--- src/rtl/fractal_dispatch.sv ---
// Round-robin pixel dispatcher: issues coordinates to CORE_COUNT cores, collects results in issue
// order and emits a raster pixel stream with sof/eol/eof. Optional colour map: FRACTAL_DISPATCH_COLOUR_MAP_EN.
module fractal_dispatch #(
  parameter int CORE_COUNT     = 9,
  parameter int DATA_WIDTH     = 32,
  parameter int MAX_ITER_WIDTH = 16,
  parameter int X_SIZE         = 640,
  parameter int Y_SIZE         = 480
) (
  input  logic                               clk_i,
  input  logic                               rst_i,
  input  logic                               frame_start_i,
  input  logic [DATA_WIDTH-1:0]              x_start_i,
  input  logic [DATA_WIDTH-1:0]              y_start_i,
  input  logic [DATA_WIDTH-1:0]              step_i,
  input  logic [MAX_ITER_WIDTH-1:0]          max_iter_i,
  output logic [CORE_COUNT-1:0]              core_start_o,
  output logic [CORE_COUNT*DATA_WIDTH-1:0]   core_x0_o,
  output logic [CORE_COUNT*DATA_WIDTH-1:0]   core_y0_o,
  input  logic [CORE_COUNT-1:0]              core_done_i,
  input  logic [CORE_COUNT*MAX_ITER_WIDTH-1:0] core_iter_i,
  output logic [23:0]                        pix_data_o,
  output logic                               pix_valid_o,
  input  logic                               pix_ready_i,
  output logic                               pix_sof_o,
  output logic                               pix_eol_o,
  output logic                               pix_eof_o,
  output logic                               busy_o
);

  localparam int PW    = (CORE_COUNT > 1) ? $clog2(CORE_COUNT) : 1;
  localparam int XW    = (X_SIZE > 1) ? $clog2(X_SIZE) : 1;
  localparam int YW    = (Y_SIZE > 1) ? $clog2(Y_SIZE) : 1;
  localparam int TOTAL = X_SIZE * Y_SIZE;
  localparam int CW    = $clog2(TOTAL + 1);

  localparam logic [PW-1:0] P_LAST  = PW'(CORE_COUNT - 1);
  localparam logic [XW-1:0] X_LAST  = XW'(X_SIZE - 1);
  localparam logic [YW-1:0] Y_LAST  = YW'(Y_SIZE - 1);
  localparam logic [CW-1:0] C_TOTAL = CW'(TOTAL);
  localparam logic [CW-1:0] C_LAST  = CW'(TOTAL - 1);

  typedef enum logic [1:0] {S_IDLE, S_FILL, S_RUN, S_DRAIN} state_t;

  state_t                          r_state;
  logic [DATA_WIDTH-1:0]           r_xstart;
  logic [DATA_WIDTH-1:0]           r_step;
  logic [DATA_WIDTH-1:0]           r_xn;
  logic [DATA_WIDTH-1:0]           r_yn;
  logic [XW-1:0]                   r_ix;
  logic [CW-1:0]                   r_issued;
  logic [CW-1:0]                   r_collected;
  logic [PW-1:0]                   r_issue_ptr;
  logic [PW-1:0]                   r_col_ptr;
  logic [XW-1:0]                   r_cx;
  logic [YW-1:0]                   r_cy;
  logic [CORE_COUNT-1:0]           r_core_start;
  logic [CORE_COUNT*DATA_WIDTH-1:0] r_core_x0;
  logic [CORE_COUNT*DATA_WIDTH-1:0] r_core_y0;
  logic [23:0]                     r_pix_data;
  logic                            r_pix_valid;
  logic                            r_sof;
  logic                            r_eol;
  logic                            r_eof;
  logic                            r_busy;

  logic [MAX_ITER_WIDTH-1:0]       w_iter;
  logic [23:0]                     w_pix;
  logic                            w_done;
  logic                            w_out_free;
  logic                            w_take;
  logic                            w_issue;

  // A core whose start pulse is still on the wire may show a stale done from its previous pixel.
  assign w_done     = core_done_i[r_col_ptr] & ~r_core_start[r_col_ptr];
  assign w_iter     = core_iter_i[r_col_ptr*MAX_ITER_WIDTH +: MAX_ITER_WIDTH];
  assign w_out_free = ~r_pix_valid | pix_ready_i;
  assign w_take     = (r_state == S_RUN) & w_done & w_out_free;
  assign w_issue    = (r_state == S_FILL) | (w_take & (r_issued != C_TOTAL));

`ifdef FRACTAL_DISPATCH_COLOUR_MAP_EN
  logic [MAX_ITER_WIDTH-1:0] r_max_iter;

  always_ff @(posedge clk_i or posedge rst_i) begin
    if (rst_i) begin
      r_max_iter <= '0;
    end else if ((r_state == S_IDLE) && frame_start_i) begin
      r_max_iter <= max_iter_i;
    end
  end

  assign w_pix = (w_iter == r_max_iter) ? 24'h000000 :
                 {w_iter[7:0], w_iter[6:0], 1'b0, 8'hFF - w_iter[7:0]};
`else
  logic w_unused;
  assign w_unused = ^{max_iter_i, w_iter};
  assign w_pix    = {3{w_iter[7:0]}};
`endif

  always_ff @(posedge clk_i or posedge rst_i) begin
    if (rst_i) begin
      r_state      <= S_IDLE;
      r_xstart     <= '0;
      r_step       <= '0;
      r_xn         <= '0;
      r_yn         <= '0;
      r_ix         <= '0;
      r_issued     <= '0;
      r_collected  <= '0;
      r_issue_ptr  <= '0;
      r_col_ptr    <= '0;
      r_cx         <= '0;
      r_cy         <= '0;
      r_core_start <= '0;
      r_core_x0    <= '0;
      r_core_y0    <= '0;
      r_pix_data   <= '0;
      r_pix_valid  <= 1'b0;
      r_sof        <= 1'b0;
      r_eol        <= 1'b0;
      r_eof        <= 1'b0;
      r_busy       <= 1'b0;
    end else begin
      r_core_start <= '0;

      if (w_issue) begin
        r_core_start[r_issue_ptr]                      <= 1'b1;
        r_core_x0[r_issue_ptr*DATA_WIDTH +: DATA_WIDTH] <= r_xn;
        r_core_y0[r_issue_ptr*DATA_WIDTH +: DATA_WIDTH] <= r_yn;
        r_issue_ptr <= (r_issue_ptr == P_LAST) ? '0 : r_issue_ptr + 1'b1;
        r_issued    <= r_issued + 1'b1;
        if (r_ix == X_LAST) begin
          r_ix <= '0;
          r_xn <= r_xstart;
          r_yn <= r_yn + r_step;
        end else begin
          r_ix <= r_ix + 1'b1;
          r_xn <= r_xn + r_step;
        end
      end

      if (w_take) begin
        r_pix_valid <= 1'b1;
        r_pix_data  <= w_pix;
        r_sof       <= (r_cx == '0) && (r_cy == '0);
        r_eol       <= (r_cx == X_LAST);
        r_eof       <= (r_cx == X_LAST) && (r_cy == Y_LAST);
        r_col_ptr   <= (r_col_ptr == P_LAST) ? '0 : r_col_ptr + 1'b1;
        r_collected <= r_collected + 1'b1;
        if (r_cx == X_LAST) begin
          r_cx <= '0;
          r_cy <= r_cy + 1'b1;
        end else begin
          r_cx <= r_cx + 1'b1;
        end
      end else if (pix_ready_i) begin
        r_pix_valid <= 1'b0;
      end

      case (r_state)
        S_IDLE: begin
          if (frame_start_i) begin
            r_xstart    <= x_start_i;
            r_step      <= step_i;
            r_xn        <= x_start_i;
            r_yn        <= y_start_i;
            r_ix        <= '0;
            r_issued    <= '0;
            r_collected <= '0;
            r_issue_ptr <= '0;
            r_col_ptr   <= '0;
            r_cx        <= '0;
            r_cy        <= '0;
            r_busy      <= 1'b1;
            r_state     <= S_FILL;
          end
        end
        S_FILL: begin
          if ((r_issue_ptr == P_LAST) || (r_issued == C_LAST)) begin
            r_state <= S_RUN;
          end
        end
        S_RUN: begin
          if (w_take && (r_collected == C_LAST)) begin
            r_state <= S_DRAIN;
          end
        end
        S_DRAIN: begin
          // The final pixel sits in the output register until accepted.
          if (pix_ready_i) begin
            r_busy  <= 1'b0;
            r_state <= S_IDLE;
          end
        end
        default: r_state <= S_IDLE;
      endcase
    end
  end

  assign core_start_o = r_core_start;
  assign core_x0_o    = r_core_x0;
  assign core_y0_o    = r_core_y0;
  assign pix_data_o   = r_pix_data;
  assign pix_valid_o  = r_pix_valid;
  assign pix_sof_o    = r_sof;
  assign pix_eol_o    = r_eol;
  assign pix_eof_o    = r_eof;
  assign busy_o       = r_busy;

endmodule
--- config.mk ---
export PLATFORM = ihp-sg13g2
export DESIGN_NAME = fractal_dispatch
export DESIGN_NICKNAME = d
export VERILOG_FILES = /design/src/rtl/fractal_dispatch.sv
export SDC_FILE = /design/constraint.sdc
export NUM_CORES = 2
export LEC_CHECK = 0
export BUFFER_PORTS_ARGS = -buffer_cell sg13g2_buf_2
export CORE_ASPECT_RATIO = 1.4
export CORE_MARGIN = 20
export CORE_UTILIZATION = 55
export CTS_BUF_LIST = sg13g2_buf_4 sg13g2_buf_8 sg13g2_buf_16
export CTS_CLUSTER_DIAMETER = 150
export CTS_CLUSTER_SIZE = 4
export DETAILED_ROUTE_END_ITERATION = 6
export GPL_ROUTABILITY_DRIVEN = 0
export PLACE_DENSITY = 0.89
export SLEW_MARGIN = 30
export SYNTH_ARGS = -nofsm -noshare
export SYNTH_HDL_FRONTEND = slang
export SYNTH_SLANG_ARGS = --single-unit
--- constraint.sdc ---
create_clock -name clk_i -period 22.9 [get_ports clk_i]
set_clock_uncertainty 0.15 [all_clocks]
set_input_delay 4.58 -clock clk_i [delete_from_list [all_inputs] [get_ports clk_i]]
set_output_delay 4.58 -clock clk_i [all_outputs]
set_load 0.01 [all_outputs]
==> results.ini <==
[run_status]
status=complete, but fails checks
violations=fanout limit

[clock_network]
clock-sinks=803
clk_path_buf_depth=4
ctsHoldBuffers=0
cts_tree=built
cts_root_buf=buf_16
numCtsBuffers=250
htreeDepth=5
cts_resized=0
insertion_delay_ns=0.41
cts.clk_slew.worst_paths_ns=0.02
cts_setup_buffers=0

[logic_synthesis]
synthCells=3376
synth.top_cells.by_count=dfrbpq_1 (803), nand2_1 (533), o21ai_1 (505)
yosysMostFrequentCell=dfrbpq_1
ys_ff_latch=803
synth_top_cell_area_share_pct=60.2
yosysUniqueCellTypes=37
seq_area_frac_synth_pct=60.2
synth_warnings=1
syn_nets=3645
syn_avg_cell_area_um2=19.4
synth_ff_type=dfrbpq_1
synth_area_leaders=dfrbpq_1 (60%), mux2_1 (8.5%), o21ai_1 (7.0%), nand2_1 (5.9%), buf_1 (3.6%)
yosysTopAreaCell=dfrbpq_1
synth_area_um2=65300

[pwr]
power_density_nw_per_um2=82.1
power.internal_uw=4950
p_leak_uw=2.98
power_frac_clock_pct=32.4
pwr-share-seq_pct=42.5
p_comb_share_pct=25.1
p_switching_uw=2010
ir_drop_mv=2.15
power.share.switching_pct=28.9

[timing]
drv_fanout=1
setup_viol_count_final=0
setup_slack_ns=15.14
fin_crit_ns=7.76
hold_violations=0
fin_tns_setup_ns=0
rsz0062_at_grt=false
tightest_slew_ns=0.690
maxSlewViolCount=0
slew_headroom_pct=72.5
post-route-period-util_pct=33.9
fmax_ghz=0.129

[critical_path]
crit_path_start_kind=primary input
rr_endpoint=core_y0_o[13]
regToRegStartpoint=r_col_ptr[0]
cp_max_fo=8
rrSetupSlack_ns=18.50
crit_required_ns=23.03
r2r_cells=12
cp-end-kind=register
arrival_ns=7.89
critPathKind=in2reg

[floorplan]
start_util_pct=55.5
die_h_um=448
io_pins=883
dieArea_um2=148000
rows=107
core_um2=118000
die_w_um=331
tapcell.inserted=0

[place]
dp_slack_ns=14.74
io_buffers=794
hpwlAfterDp_um=141000

[global_routing]
gr-total-overflow=0
grt_pass1_vias=31200
grt_pass1_wl_um=288000
antenna_found_initial=0
grtUsageTotal_pct=17.4
grt_max_degree=17

[hold_path]
hold_end=core_x0_o[140]
hold_class=reg2reg
hold_depth=2
hold_path.startpoint=core_x0_o[140]

[finish]
seq_area_um2=39300
nets=4764
diodes=0
multi_input_area_um2=22600
syn_to_final_growth_pct=29.6
nFillCells=4237
drive_above_1_share_pct=23.7

[route]
wl_metal4_um=18800
drt_iter0_drc=3127
drtAntennaViolNets=0
drt_first_pass_iters=5
vias=33000
wl_um=205000
drc=0
metal2_length_um=96000
vias_per_cell=7.34
wl_per_cell_um=45.5
metal3_length_um=89500

[flow_run]
drv_cap=0

cell families (layout without fill, tap and decap cells):
group | Yosys count | in the layout | share of synthesized area, %
DFF | 803 | 803 | 60.2
AOI/OAI and AO/OA | 701 | 701 | 10.5
and+or+nand+nor | 946 | 946 | 11.7
buffers and inverters | 474 | 1601 | 5.16
xor gates and xnor gates | 125 | 125 | 2.78
muxes | 327 | 327 | 9.69
metrics by stage:
step	total power (µW)	util, %	area, µm²	cells	hold slack (ns)
2_1_floorplan	3900	-	65300	3376	0.127
3_3_place_gp	4470	62.0	72900	4243	0.121
3_5_place_dp	4550	62.0	72900	4243	0.125
4_1_cts	6900	72.0	84700	4503	0.131
5_1_grt	7160	72.0	84700	4503	0.143
6_report	6960	72.0	84700	4503	0.133
cell usage in the layout (no fill, tap or decap), types with 40 or more instances in the layout:
cell type  count
a21o_1        45
a21oi_1       49
a22oi_1       64
buf_1        426
buf_16       259
buf_2        794
dfrbpq_1     803
inv_1        120
mux2_1       307
nand2_1      533
nand3_1       46
nor2_1       166
nor3_1        40
o21ai_1      505
xnor2_1       80
xor2_1        45
cell type report:
class | instances | share of cell area [%]
clock buffers | 259 | 13.9
clock inverters | 1 | 0.00643
inverters | 121 | 0.782
multi-input cells | 2099 | 26.7
flip-flops and latches | 803 | 46.5
repair buffers | 1220 | 12.2
metal layers:
layer | share of wire, % | track usage, %
Metal5 | 0.38 | 0.0936
Metal3 | 44 | 26.7
Metal4 | 9.2 | 2.27
Metal2 | 47 | 42.3
registers in the layout (all words and copies together), names as in the netlist, 10 cells and up:
register,cells
r_cx,10
r_step,32
r_collected,19
r_xstart,32
core_x0_o,288
r_ix,10
r_yn,32
r_xn,32
core_y0_o,288
r_issued,19
power by group through the flow:
stage	clock (µW)	sequential (µW)	combinational, µW
finish	2260	2960	1740
global route	2300	2990	1870
CTS	2240	2940	1720
detailed placement	0	2920	1630
global placement	0	2910	1570
floorplan	0	2970	932
worst max-delay path, stage by stage:
cell and delay, ns:
buf_2 0.06, mux4_1 0.18, mux2_1 0.13, a22oi_1 0.07
nand2b_1 0.30, o21ai_1 0.41, inv_1 0.14, nor2_1 0.55
buf_1 0.32, buf_1 0.31, buf_1 0.32, buf_1 0.27
mux2_1 0.23
worst max path at each step:
stage / start / endpoint / slack, ns
6_report: core_done_i[3] / core_y0_o[13] / 15.14
4_1_cts: pix_ready_i / core_y0_o[13] / 15.08
3_3_place_gp: pix_ready_i / core_y0_o[15] / 14.83
3_5_place_dp: pix_ready_i / core_y0_o[7] / 14.74
5_1_grt: pix_ready_i / core_y0_o[13] / 14.88
2_1_floorplan: rst_i / busy_o / 4.51
Power figures use the tool's default switching activity.
